## src/rtl/bram_stream_writer_pkg.sv

```systemverilog
// bram_stream_writer_pkg: shared FSM states, default BRAM word addresses and address helper
package bram_stream_writer_pkg;
  typedef enum logic [2:0] {S_IDLE, S_WRITE, S_PUBLISH, S_POLL, S_POLL_WAIT} state_t;
  localparam logic [13:0] DEF_BUF_BASE  = 14'h0010;
  localparam logic [13:0] DEF_HEAD_ADDR = 14'h0000;
  localparam logic [13:0] DEF_TAIL_ADDR = 14'h0001;
  localparam int          DEF_BUF_WORDS = 1024;
  function automatic logic [31:0] byte_addr(input logic [13:0] w);
    return {16'h0000, w, 2'b00};
  endfunction
endpackage

```

## src/rtl/bram_stream_writer.sv

```systemverilog
// bram_stream_writer: streams words into a BRAM circular buffer and publishes the head index
// Ports: CLK/RST clock and async active-high reset; in_valid/in_data/in_ready input stream;
// bramInitiatorWires_* BRAM initiator port (Din is read data for tail polls);
// words_written count of words committed to the buffer.
module bram_stream_writer
  import bram_stream_writer_pkg::*;
#(
  parameter logic [13:0] BUF_BASE  = DEF_BUF_BASE,
  parameter int          BUF_WORDS = DEF_BUF_WORDS,
  parameter logic [13:0] HEAD_ADDR = DEF_HEAD_ADDR,
  parameter logic [13:0] TAIL_ADDR = DEF_TAIL_ADDR
) (
  input  logic        CLK,
  input  logic        RST,
  input  logic        in_valid,
  input  logic [31:0] in_data,
  output logic        in_ready,
  output logic [31:0] bramInitiatorWires_bramAddr,
  output logic [31:0] bramInitiatorWires_bramDout,
  output logic [3:0]  bramInitiatorWires_bramWEN,
  output logic        bramInitiatorWires_bramEN,
  output logic        bramInitiatorWires_bramCLK,
  output logic        bramInitiatorWires_bramRST,
  input  logic [31:0] bramInitiatorWires_bramDin,
  output logic [31:0] words_written
);
  localparam int AW = $clog2(BUF_WORDS);
  state_t         r_state;
  logic [AW-1:0]  r_head;
  logic [AW-1:0]  r_tail;
  logic [31:0]    r_count;
  logic           r_en;
  logic [3:0]     r_wen;
  logic [13:0]    r_waddr;
  logic [31:0]    r_dout;
  logic [AW-1:0]  w_head_nxt;
  logic           w_full;
  logic           w_unused;
  // AW-bit sum wraps modulo BUF_WORDS on its own
  assign w_head_nxt = r_head + AW'(1);
  // one slot is sacrificed so full and empty are distinguishable
  assign w_full     = w_head_nxt == r_tail;
  assign in_ready   = (r_state == S_IDLE) && !w_full;
  assign w_unused   = ^bramInitiatorWires_bramDin[31:AW];
  assign bramInitiatorWires_bramAddr = byte_addr(r_waddr);
  assign bramInitiatorWires_bramDout = r_dout;
  assign bramInitiatorWires_bramWEN  = r_wen;
  assign bramInitiatorWires_bramEN   = r_en;
  assign bramInitiatorWires_bramCLK  = CLK;
  assign bramInitiatorWires_bramRST  = 1'b0;
  assign words_written = r_count;
  // BRAM port outputs are loaded on entry to the state that drives them
  always_ff @(posedge CLK or posedge RST) begin
    if (RST) begin
      r_state <= S_IDLE;
      r_head  <= '0;
      r_tail  <= '0;
      r_count <= '0;
      r_en    <= 1'b0;
      r_wen   <= '0;
      r_waddr <= '0;
      r_dout  <= '0;
    end else begin
      case (r_state)
        S_IDLE: begin
          if (in_valid && !w_full) begin
            r_state <= S_WRITE;
            r_en    <= 1'b1;
            r_wen   <= 4'hF;
            r_waddr <= BUF_BASE + 14'(r_head);
            r_dout  <= in_data;
          end else if (in_valid) begin
            r_state <= S_POLL;
            r_en    <= 1'b1;
            r_wen   <= 4'h0;
            r_waddr <= TAIL_ADDR;
            r_dout  <= '0;
          end
        end
        S_WRITE: begin
          r_state <= S_PUBLISH;
          r_head  <= w_head_nxt;
          r_count <= r_count + 32'd1;
          r_waddr <= HEAD_ADDR;
          r_dout  <= 32'(w_head_nxt);
        end
        S_PUBLISH, S_POLL: begin
          r_state <= r_state == S_POLL ? S_POLL_WAIT : S_IDLE;
          r_en    <= 1'b0;
          r_wen   <= '0;
          r_waddr <= '0;
          r_dout  <= '0;
        end
        S_POLL_WAIT: begin
          r_state <= S_IDLE;
          r_tail  <= bramInitiatorWires_bramDin[AW-1:0];
        end
        default: r_state <= S_IDLE;
      endcase
    end
  end
endmodule

```

## config.mk

```make
export PLATFORM = asap7
export DESIGN_NAME = bram_stream_writer
export DESIGN_NICKNAME = d
export VERILOG_FILES = /design/src/rtl/bram_stream_writer_pkg.sv /design/src/rtl/bram_stream_writer.sv
export SDC_FILE = /design/constraint.sdc
export NUM_CORES = 1
export LEC_CHECK = 0
export ABC_CLOCK_PERIOD_IN_PS = 360
export BUFFER_PORTS_ARGS = -buffer_cell BUFx2_ASAP7_75t_R
export CAP_MARGIN = 40
export CORE_ASPECT_RATIO = 2
export CORE_MARGIN = 0.5
export CORE_UTILIZATION = 53
export CORNER = BC
export DETAILED_ROUTE_END_ITERATION = 16
export GPL_ROUTABILITY_DRIVEN = 0
export PLACE_DENSITY_LB_ADDON = 0.25
export SLEW_MARGIN = 20
export SYNTH_ARGS = -nofsm -noshare
export SYNTH_HDL_FRONTEND = slang
export SYNTH_SLANG_ARGS = --single-unit
```

## constraint.sdc

```tcl
# times in ps, capacitances in fF
create_clock -name CLK -period 360 [get_ports CLK]
set_clock_uncertainty 10 [all_clocks]
set_input_delay 36 -clock CLK [delete_from_list [all_inputs] [get_ports CLK]]
set_output_delay 36 -clock CLK [all_outputs]
set_load 5 [all_outputs]
```

## Yosys cells after proc, flatten, opt, wreduce, memory -nomap -nowiden

Cells that the tools add are included.

- Register bits: 106
- Logic and storage cells: 45
- Output and inout port bits: 104
- Bits of input ports: 67

- Add/sub/neg operators: 3
- Equal/unequal tests: 6
- Reductions and logical operators: 12
- Muxes and demuxes: 16

Operators with widths:

| kind | number |
|---|---|
| 32-bit one-hot mux with 3 select lines | 1 |
| 32-bit two-way mux | 2 |
| 32-bit by 1-bit adder with 32-bit output (second input constant) | 1 |
| 14-bit two-way mux | 2 |
| 14-bit one-hot mux with 2 select lines | 1 |
| 5-bit by 10-bit adder with 11-bit output (first input constant) | 1 |
| 10-bit by 1-bit adder with 10-bit output (second input constant) | 1 |
| 10-bit equality test | 1 |
| 3-bit two-way mux | 3 |
| 3-bit one-hot mux with 3 select lines | 1 |
| 4-bit two-way mux | 2 |
| 4-bit one-hot mux with 2 select lines | 1 |
| 3-bit by 2-bit equality test with 1-bit output (second input constant) | 2 |
| 2-bit AND reduction | 3 |
| 2-bit nonzero test | 2 |
| 3-bit by 1-bit equality test with 1-bit output (second input constant) | 1 |
| 3-bit equality test (second input constant) | 1 |
| 3-bit logical NOT | 1 |
| 3-bit by 2-bit inequality test with 1-bit output (second input constant) | 1 |
| 3-bit nonzero test | 1 |
| 3-bit OR reduction | 1 |
| 1-bit logical AND | 2 |
| 1-bit two-way mux | 2 |
| 1-bit one-hot mux with 2 select lines | 1 |
| 2 further kinds | 2 |

## Longest topological paths before layout

Gate-level depths: netlist (run 1).

- Word-level depth: 6
- Mapped depth: 9
- Depth with buffers taken out: 6

==> summary.txt, run 1 <==
Status
  – Outcome: complete, no violations

Global routing
  – Vias in the first global route: 5207
  – Largest net degree at the start of global routing: 56
  – GRT overflow: 0
  – Overall Global Routing Usage: 11.2%
  – First-pass GRT wire length: 2400 um

Floorplanning
  – Starting Density: 54.3%
  – I/O pins: 171
  – Site Rows: 61
  – Die height: 17.7 um
  – Die X: 9.35 um
  – Core ar.: 136 sq um
  – Die area: 165 sq um

Routing
  – Via count: 5407
  – WL final: 1500 um
  – DR iter-0 viols: 102
  – Via density: 6.03
  – Wire per inst: 1.68 um
  – DRT antenna net count: 0
  – Drc violations: 0
  – Drt pass-1 iters: 4

Layout
  – Nets: 837
  – Final std cells w/o fill: 897
  – Antenna cells: 0
  – Share of layout cells above drive strength 1: 40.0%
  – Most frequent cells in the layout: BUFx2, DFFASRHQNx1, TIEHIx1
  – Area grow syn2layout: 29.8%
  – Commonest non-fill, non-tap cell in the layout: BUFx2
  – Final Util: 70.5%

Setup path
  – Critical Path RT: 314 ps
  – Top cell by count, worst path: OR5x1
  – Reg2reg setup slack: 60 ps
  – R2R cell count: 7
  – CP max FO: 5
  – CP cell instances: OR4x1 -> OR2x2 -> XNOR2x1 -> OR5x1 -> OR5x1 -> AND4x1 -> BUFx2
  – CP peak stage delay: 54 ps
  – Critical path buffer and inverter count: 1
  – Worst flop-to-flop path startpoint: r_head[3]
  – Worst Path Class, Setup: reg -> out
  – RR Endpoint: bramInitiatorWires_bramDout[16]
  – Delay-heaviest family, CP: simple AND/OR/NAND/NOR gates
  – CP Launch Type: register
  – CP arrival: 303 ps
  – Crit path max-delay cell type: DFFASRHQNx1
  – Crit. End Element: primary output

Timing
  – Clock period minus worst slack: 349 ps
  – Setup TNS: 0 ps
  – Worst slew pin tran: 169 ps
  – Fmax: 2870 MHz
  – RSZ-0062 raised after global routing: false
  – Final setup fails: 0
  – Hold Slack: 1.17 ps
  – Slew HR: 47.1%
  – Final worst-path cycle share: 96.8%
  – Final Slew Violations: 0
  – Final Hold Fails: 0

Synth
  – Yosys Warn Count: 1
  – Area share of the largest cell type after synthesis: 51.3%
  – Register area share after synthesis: 51.3%
  – Most used DFF post-synth: DFFASRHQNx1
  – Synth area leaders: DFFASRHQNx1, XNOR2x2, INVx1
  – Synth cell types: 33
  – Synth Area per Inst: 0.153 sq um
  – Mapped Area: 73.9 sq um
  – Area leader, netlist: DFFASRHQNx1
  – Post-Syn Instances: 484
  – Synth Register Bits: 100
  – FFs w/ async S/R, synth: 100%

Clock network
  – CTS root buf: BUFx4
  – Clock Path Buffers: 2
  – Htree depth: 3
  – Worst-path clk slew: 21 ps
  – Skew-Pair Late Insertion Delay: 51 ps
  – TritonCTS Buffers: 9
  – CTS tree: done
  – Cts repair resizes: 0

Power and ir drop
  – Leakage power of the design: 0.0451 uW
  – Worst VDD drop: 0.00545 V
  – Pwr Density: 16800 nW/um^2
  – Pwr Total: 1610 uW

Hold path
  – HP Start: bramInitiatorWires_bramDin[1]
  – Hold Path Class: in -> reg
  – Worst Hold Depth: 3
  – Min-Delay Endpoint: r_tail[1]

Placement
  – IO Port Bufs: 126
  – Final HPWL DP: 1090 um
  – Post-Place Cells: 805

Flow run
  – Max-Cap Viols: 0
-- timing repair --
| action | 4_1_cts | 5_1_grt |
|---|---|---|
| hold buffers | 44 | 20 |
| endpoints found under the setup margin | 1 | 1 |
| pin swaps | 0 | 2 |
| setup buffers | 4 | 8 |
| gates cloned | 0 | 0 |
| endpoints found under the hold margin | 32 | 20 |
-- worst max path at each step --
stage | startpoint | to | slack, ps | cells past startpoint
global placement | r_head[4] | in_ready | 46 | 7
floorplan | r_head[5] | in_ready | 54 | 9
finish | r_head[3] | in_ready | 12 | 7
detailed placement | r_head[4] | bramInitiatorWires_bramDout[16] | 44 | 7
global route | r_head[4] | in_ready | 4 | 7
CTS | r_head[4] | in_ready | 2 | 7
-- through the flow --
| stage | worst slack (ps) | cell area (sq um) |
|---|---|---|
| final | 11.5 | 95.9 |
| after global routing | 3.79 | 95.9 |
| after CTS | 1.78 | 93.7 |
| after detailed placement | 43.7 | 88.2 |
| after global placement | 46.3 | 88.2 |
| after floorplan | 53.8 | 79.1 |
-- registers in the layout, indices dropped and copies added, names as in the netlist --
register,flops
bramInitiatorWires_bramWEN,1
r_head,10
r_state,3
r_waddr,11
r_tail,10
words_written,32
bramInitiatorWires_bramDout,32
bramInitiatorWires_bramEN,1
-- layer usage --
layer | routed length, um | track usage, % | part of all wire (%) | up-vias
M7 | 0 | 0 | 0 | -
M5 | 72 | 4.43 | 4.8 | 0
M6 | 0 | 0 | 0 | 0
M3 | 869 | 25.6 | 58 | 369
M4 | 121 | 2.88 | 8.1 | 94
M2 | 439 | 21.3 | 29 | 2908
M1 | - | - | - | 2036
-- power breakdown --
| group | switching, uW | internal (uW) | total, uW | leakage [uW] |
|---|---|---|---|---|
| clock | 152 | 124 | 276 | 0.00163 |
| sequential | 76.0 | 482 | 558 | 0.0107 |
| combinational | 432 | 343 | 775 | 0.0327 |
| total | 660 | 948 | 1610 | 0.0451 |
-- area by class of cell --
cell class / count / area [sq um]
tie: 122 / 5.34
clock buffer: 14 / 1.71
tap: 122 / 3.56
timing repair buffer: 210 / 15.7
inverter: 89 / 3.91
sequential: 100 / 37.9
fill: 676 / 40.2
multi-input combinational: 237 / 27.5
clock inverter: 3 / 0.306
-- tightest hold or removal path, stage by stage --
cell	delay, ps
BUFx2	11
BUFx2	12
OA21x2	15
-- synth_stat cells (4+ instances only) --
| library cell | instances |
|---|---|
| NAND2x1 | 14 |
| BUFx3 | 4 |
| INVx1 | 89 |
| XNOR2x2 | 35 |
| AND5x1 | 10 |
| OR2x2 | 10 |
| OR3x1 | 19 |
| OR5x1 | 8 |
| OAI21x1 | 18 |
| AND3x1 | 5 |
| AND2x2 | 7 |
| DFFASRHQNx1 | 100 |
| AO32x1 | 31 |
| BUFx2 | 47 |
| BUFx6f | 5 |
| AO22x1 | 6 |
| OA21x2 | 16 |
| AO21x1 | 15 |
| OR4x1 | 14 |
| NOR2x1 | 5 |
| XOR2x2 | 12 |
-- cells by family after synthesis --
| family | synth area share, % |
|---|---|
| DFF | 51.3 |
| and+or+nand+nor | 12.8 |
| AOI/OAI and AO/OA | 14.0 |
| other | 0.118 |
| xor gates and xnor gates | 10.4 |
| buffers and inverters | 11.4 |
Power figures use the tool's default switching activity.
==> run 2: changes to the inputs <==
--- a/config.mk
+++ b/config.mk
@@ -15,6 +15,7 @@
 export DETAILED_ROUTE_END_ITERATION = 16
 export GPL_ROUTABILITY_DRIVEN = 0
 export PLACE_DENSITY_LB_ADDON = 0.25
+export RECOVER_POWER = 50
 export SLEW_MARGIN = 20
 export SYNTH_ARGS = -nofsm -noshare
 export SYNTH_HDL_FRONTEND = slang
==> run 2 against run 1 <==
  * Clock power about the same
  * Sequential power about the same
  * Worst hold slack is essentially flat
  * Critical path type unchanged
  * Largest cell class unchanged
  * Largest power group unchanged
==> summary.txt, run 2 (synthesized netlist as in run 1, its figures left out) <==
Status
  – Outcome: complete, no violations

Floorplanning
  – Core ar.: 136 sq um (unchanged)
  – Die height: 17.7 um (unchanged)
  – Starting Density: 54.3% (unchanged)
  – Site Rows: 61 (unchanged)
  – Die X: 9.35 um (unchanged)
  – I/O pins: 171 (unchanged)
  – Die area: 165 sq um (unchanged)

Timing
  – Final Hold Fails: 0 (unchanged)
  – Final setup fails: 0 (unchanged)
  – Fmax: 2870 MHz (about the same)
  – Final worst-path cycle share: 96.8% (about the same)
  – Clock period minus worst slack: 349 ps (+0.0472 ps)
  – Worst slew pin tran: 276 ps (+107 ps)
  – Setup TNS: 0 ps (unchanged)
  – Final Slew Violations: 0 (unchanged)
  – Slew HR: 13.7% (-33 points)
  – RSZ-0062 raised after global routing: false

Global routing
  – GRT overflow: 0 (unchanged)
  – Vias in the first global route: 5207 (unchanged)
  – First-pass GRT wire length: 2400 um (unchanged)
  – Overall Global Routing Usage: 11.2% (unchanged)
  – Largest net degree at the start of global routing: 56 (unchanged)

Routing
  – Via density: 6.06 (+0.52%)
  – Wire per inst: 1.68 um (+0.13%)
  – Via count: 5435 (+0.52%)
  – DRT antenna net count: 0 (unchanged)
  – Drc violations: 0 (unchanged)
  – DR iter-0 viols: 102 (unchanged)
  – WL final: 1510 um (+0.13%)
  – Drt pass-1 iters: 4 (unchanged)

Power and ir drop
  – Comb power frac: 48.1% (about the same)
  – Switch share: 41.1% (about the same)
  – Net Sw Power: 660 uW (about the same)
  – Pwr Density: 16800 nW/um^2 (about the same)
  – Leakage power of the design: 0.0449 uW (-0.30%)
  – Seq pwr share: 34.7% (about the same)
  – Worst VDD drop: 0.00545 V (about the same)
  – P_int: 948 uW (about the same)
  – Clock power share: 17.2% (about the same)

Clock network
  – CTS root buf: BUFx4
  – TritonCTS Buffers: 9 (unchanged)
  – Worst-path clk slew: 21 ps (about the same)
  – CTS tree: done
  – Htree depth: 3 (unchanged)
  – Skew-Pair Late Insertion Delay: 51 ps (about the same)
  – Clock Path Buffers: 2 (unchanged)
  – Cts repair resizes: 0 (unchanged)

Layout
  – Nets: 837 (unchanged)
  – Share of layout cells above drive strength 1: 39.9% (-0.13 points)
  – Multi-input gate area: 27.5 sq um (unchanged)
  – Fillers: 678 (+0.30%)
  – Most frequent cells in the layout: BUFx2, DFFASRHQNx1, TIEHIx1
  – FF+latch area: 37.9 sq um (unchanged)
  – Final Util: 70.4% (-0.075 points)
  – Commonest non-fill, non-tap cell in the layout: BUFx2
  – Area grow syn2layout: 29.6%
  – Antenna cells: 0 (unchanged)

Setup path
  – Worst Path Class, Setup: reg -> out
  – Crit. End Element: primary output
  – CP Launch Type: register
  – CP arrival: 303 ps (about the same)
  – CP max FO: 5 (unchanged)
  – Critical Path RT: 314 ps (about the same)
  – R2R cell count: 7 (unchanged)

Flow run
  – Max-Cap Viols: 0 (unchanged)

Hold path
  – Worst Hold Depth: 3 (unchanged)
  – Hold Path Class: in -> reg

Placement
  – IO Port Bufs: 126 (unchanged)
  – Final HPWL DP: 1090 um (unchanged)
## run 2: worst paths after layout
check	startpoint	to	slack, ps
setup reg to reg	r_head[3]	bramInitiatorWires_bramDout[16]	59
hold reg to reg	r_head[3]	r_head[3]	35
min in group asynchronous	RST	words_written[23]	46
hold / removal	bramInitiatorWires_bramDin[1]	r_tail[1]	1
max in group asynchronous	RST	r_tail[1]	131
setup / recovery	r_head[3]	in_ready	11
## run 2: worst max-delay path, stage by stage (launching register included)
cell and delay, ps:
DFFASRHQNx1 54, OR4x1 44, OR2x2 28, XNOR2x1 17, OR5x1 33, OR5x1 37, AND4x1 19, BUFx2 19
## run 2: layout make-up
class / instances / share of cell area (%)
Timing Repair Buffer: 210 / 16.3
Clock buffer: 14 / 1.78
Sequential cell: 100 / 39.6
Tie cell: 122 / 5.57
Clock inverter: 3 / 0.320
Tap cell: 122 / 3.71
Inverter: 89 / 4.06
Multi-Input combinational cell: 237 / 28.7
## run 2: what timing repair did
action | CTS | global route
pin swaps | 0 | 2
setup buffers | 4 | 8
hold endpoints to repair | 32 | 20
setup endpoints to repair | 1 | 1
hold buffers | 44 | 20
## run 2: power by group through the flow
stage,clock (uW),sequential (uW),combinational (uW)
4_1_cts,278,559,761
2_1_floorplan,12.2,559,622
3_5_place_dp,12.2,573,736
6_report,276,558,774
3_3_place_gp,12.2,570,727
5_1_grt,289,565,803
## run 2: stage by stage
stage | setup slack, ps | total power (uW) | area [sq um] | std cells | hold slack, ps
3_5_place_dp | 43.7 | 1320 | 88.2 | 805 | 34.3
2_1_floorplan | 53.8 | 1190 | 79.1 | 604 | 30.5
6_report | 11.5 | 1610 | 95.8 | 897 | 1.16
4_1_cts | 1.78 | 1600 | 93.7 | 869 | 0.0590
3_3_place_gp | 46.3 | 1310 | 88.2 | 805 | 33.0
5_1_grt | 3.78 | 1660 | 95.8 | 897 | 0.0152
## run 2: layer usage
| metal | wire, um | up-vias | GRT usage (%) |
|---|---|---|---|
| M4 | 122 | 94 | 2.88 |
| M1 | - | 2036 | - |
| M7 | 0 | - | 0 |
| M6 | 0 | 0 | 0 |
| M3 | 871 | 377 | 25.6 |
| M2 | 439 | 2928 | 21.3 |
| M5 | 71 | 0 | 4.43 |
==> run 3: changes to the inputs <==
--- a/config.mk
+++ b/config.mk
@@ -5,12 +5,14 @@
 export SDC_FILE = /design/constraint.sdc
 export NUM_CORES = 1
 export LEC_CHECK = 0
-export ABC_CLOCK_PERIOD_IN_PS = 360
+export ABC_CLOCK_PERIOD_IN_PS = 299
 export BUFFER_PORTS_ARGS = -buffer_cell BUFx2_ASAP7_75t_R
 export CAP_MARGIN = 40
+export CELL_PAD_IN_SITES_DETAIL_PLACEMENT = 0
+export CELL_PAD_IN_SITES_GLOBAL_PLACEMENT = 2
 export CORE_ASPECT_RATIO = 2
 export CORE_MARGIN = 0.5
-export CORE_UTILIZATION = 53
+export CORE_UTILIZATION = 31
 export CORNER = BC
 export DETAILED_ROUTE_END_ITERATION = 16
 export GPL_ROUTABILITY_DRIVEN = 0
==> constraint.sdc (replaced) <==
# times in ps, capacitances in fF
create_clock -name CLK -period 299 [get_ports CLK]
set_clock_uncertainty 10 [all_clocks]
set_input_delay 14.95 -clock CLK [delete_from_list [all_inputs] [get_ports CLK]]
set_output_delay 14.95 -clock CLK [all_outputs]
set_load 5 [all_outputs]
==> run 3 against run 2 <==
  * The run now ends with setup timing unresolved
  * Via count grew 3.7%
  * Sequential share of layout area shrank 2.8 points
  * Sequential cell count is the same
  * Non-clock buffer count grew 68
  * Count of clock-buffer cells in the layout grew 1
  * Wire length grew 15%
  * Critical endpoint unchanged
  * Largest cell class unchanged
==> summary.txt, run 3 (synthesized netlist as in run 1, its figures left out) <==
Setup path
  – Critical Path RT: 274 ps (-40 ps)
  – CP cell instances: BUFx3 -> OR5x1 -> NOR2x1 -> XNOR2x2 -> OR5x1 -> OR5x2 -> AND4x1 -> BUFx3
  – CP arrival: 284 ps (-18 ps)
  – Crit. End Element: primary output
  – Delay-heaviest family, CP: simple AND/OR/NAND/NOR gates
  – CP max FO: 3 (-2)
  – Crit path max-delay cell type: DFFASRHQNx1
  – Worst Path Class, Setup: reg -> out
  – CP peak stage delay: 47 ps (-7 ps)
  – CP Launch Type: register
  – Critical path buffer and inverter count: 2 (+1)

Layout
  – Final Util: 44.0% (-26 points)
  – Most frequent cells in the layout: BUFx2, DFFASRHQNx1, TIEHIx1
  – Area grow syn2layout: 39.6%
  – Nets: 905 (+8.1%)
  – Antenna cells: 0 (unchanged)
  – Final std cells w/o fill: 1003 (+12%)
  – Commonest non-fill, non-tap cell in the layout: BUFx2
  – Share of layout cells above drive strength 1: 44.8% (+5.0 points)

Timing
  – Final WS setup: -10.0 ps (-21.5 ps)
  – Hold Slack: 3.01 ps (+1.85 ps)
  – Fmax: 3240 MHz
  – Final Hold Fails: 0 (unchanged)
  – Final worst-path cycle share: 103%
  – RSZ-0062 raised after global routing: true
  – Final setup fails: 1 (+1)
  – Final Slew Violations: 0 (unchanged)
  – Worst slew pin tran: 191 ps (-85.6 ps)
  – Clock period minus worst slack: 309 ps
  – Slew HR: 40.4% (+27 points)
  – Setup TNS: -10.0 ps (-10.0 ps)

Routing
  – M4 wire length: 112 um (-8.2%)
  – Via density: 5.62 (-7.3%)
  – Drc violations: 0 (unchanged)
  – WL final: 1730 um (+15%)
  – Wire per inst: 1.73 um (+3.0%)
  – Via count: 5634 (+3.7%)
  – M2 WL: 566 um (+29%)
  – Top sig layer: M5
  – DRT antenna net count: 0 (unchanged)
  – M3 WL: 984 um (+13%)
  – DR iter-0 viols: 75 (-26%)
  – Drt pass-1 iters: 3 (-1)

Status
  – Failing checks: setup timing
  – Outcome: finished, violations left

Floorplanning
  – I/O pins: 171 (unchanged)
  – Starting Density: 31.5% (-23 points)
  – Die height: 22.8 um (+29%)
  – Die area: 272 sq um (+64%)
  – Core ar.: 234 sq um (+72%)
  – Die X: 11.9 um (+27%)
  – Site Rows: 80 (+31%)

Clock network
  – Worst-path clk slew: 14 ps (-7 ps)
  – CTS root buf: BUFx8
  – Clock Path Buffers: 2 (unchanged)
  – TritonCTS Buffers: 9 (unchanged)
  – Htree depth: 3 (unchanged)
  – CTS tree: done
  – Skew-Pair Late Insertion Delay: 42 ps (-8 ps)

Power and ir drop
  – Pwr Density: 20000 nW/um^2 (+19%)
  – Worst VDD drop: 0.00855 V (+57%)
  – Leakage power of the design: 0.0514 uW (+14%)
  – Pwr Total: 2070 uW (+29%)

Flow run
  – Max-Cap Viols: 0 (unchanged)

Global routing
  – Vias in the first global route: 5693 (+9.3%)
  – Largest net degree at the start of global routing: 53 (-5.4%)
  – Overall Global Routing Usage: 7.92% (-3.3 points)
  – First-pass GRT wire length: 2720 um (+14%)
  – GRT overflow: 0 (unchanged)

Placement
  – IO Port Bufs: 126 (unchanged)
  – Post-Place Cells: 869 (+8.0%)
  – Final HPWL DP: 1290 um (+18%)

Hold path
  – Hold Path Class: in -> reg
==> run 3: cell types whose count changed in the layout (fill, tap and decap cells not counted), sizes merged <==
cell / previous run / this run
INV: 92 / 91
BUF: 224 / 293
==> run 3: where the power goes <==
group,leakage [uW],internal (uW),total (uW),switching [uW]
logic,0.0385,455,995,539
clock network,0.00226,216,401,185
registers,0.0107,584,672,88.7
==> run 3: routing by layer <==
metal,vias up,track usage (%)
M7,-,0
M6,0,0
M5,0,3.28
M4,69,1.81
M3,263,18.3
M2,3130,14.7
M1,2172,-
==> run 3: worst register-to-register path, delay by kind of cell, from the launching register on <==
family | cells | stage delay [ps]
xor gates and xnor gates | 1 | 26
and+or+nand+nor | 4 | 111
buffers and inverters | 3 | 61
DFF | 1 | 47
AOI/OAI and AO/OA | 1 | 27
==> run 3: worst paths after layout <==
check	start	endpoint	slack [ps]	cells past startpoint
setup / recovery	r_head[4]	in_ready	-10	8
min in group asynchronous	RST	r_waddr[10]	13	5
hold reg to reg	bramInitiatorWires_bramDout[14]	bramInitiatorWires_bramDout[14]	36	2
max in group asynchronous	RST	bramInitiatorWires_bramDout[18]	150	6
setup reg to reg	r_head[4]	bramInitiatorWires_bramDout[26]	11	9
hold / removal	in_data[6]	bramInitiatorWires_bramDout[6]	3	4
==> run 3: layout make-up <==
| cell class | count | area (sq um) |
|---|---|---|
| Fill cell | 1253 | 131 |
| Sequential cell | 100 | 37.9 |
| Multi-Input combinational cell | 237 | 27.5 |
| Timing Repair Buffer | 278 | 21.2 |
| Tie cell | 122 | 5.34 |
| Tap cell | 160 | 4.67 |
| Inverter | 89 | 3.89 |
| Clock buffer | 15 | 2.48 |
| Clock inverter | 2 | 0.160 |
==> run 3: per-stage QoR <==
| stage | area [sq um] | setup WS (ps) |
|---|---|---|
| 2_1_floorplan | 79.1 | 13.9 |
| 3_3_place_gp | 91.7 | 6.46 |
| 3_5_place_dp | 91.7 | 6.58 |
| 4_1_cts | 103 | -12.8 |
| 5_1_grt | 103 | -17.8 |
| 6_report | 103 | -10.0 |
==> run 3: what timing repair did <==
action                                  in CTS  in global routing
gates resized for setup                      6                  1
setup buffers                                7                  2
pin swaps                                    8                  4
hold buffers                               109                  1
endpoints found under the hold margin       60                  1
endpoints found under the setup margin       1                 31
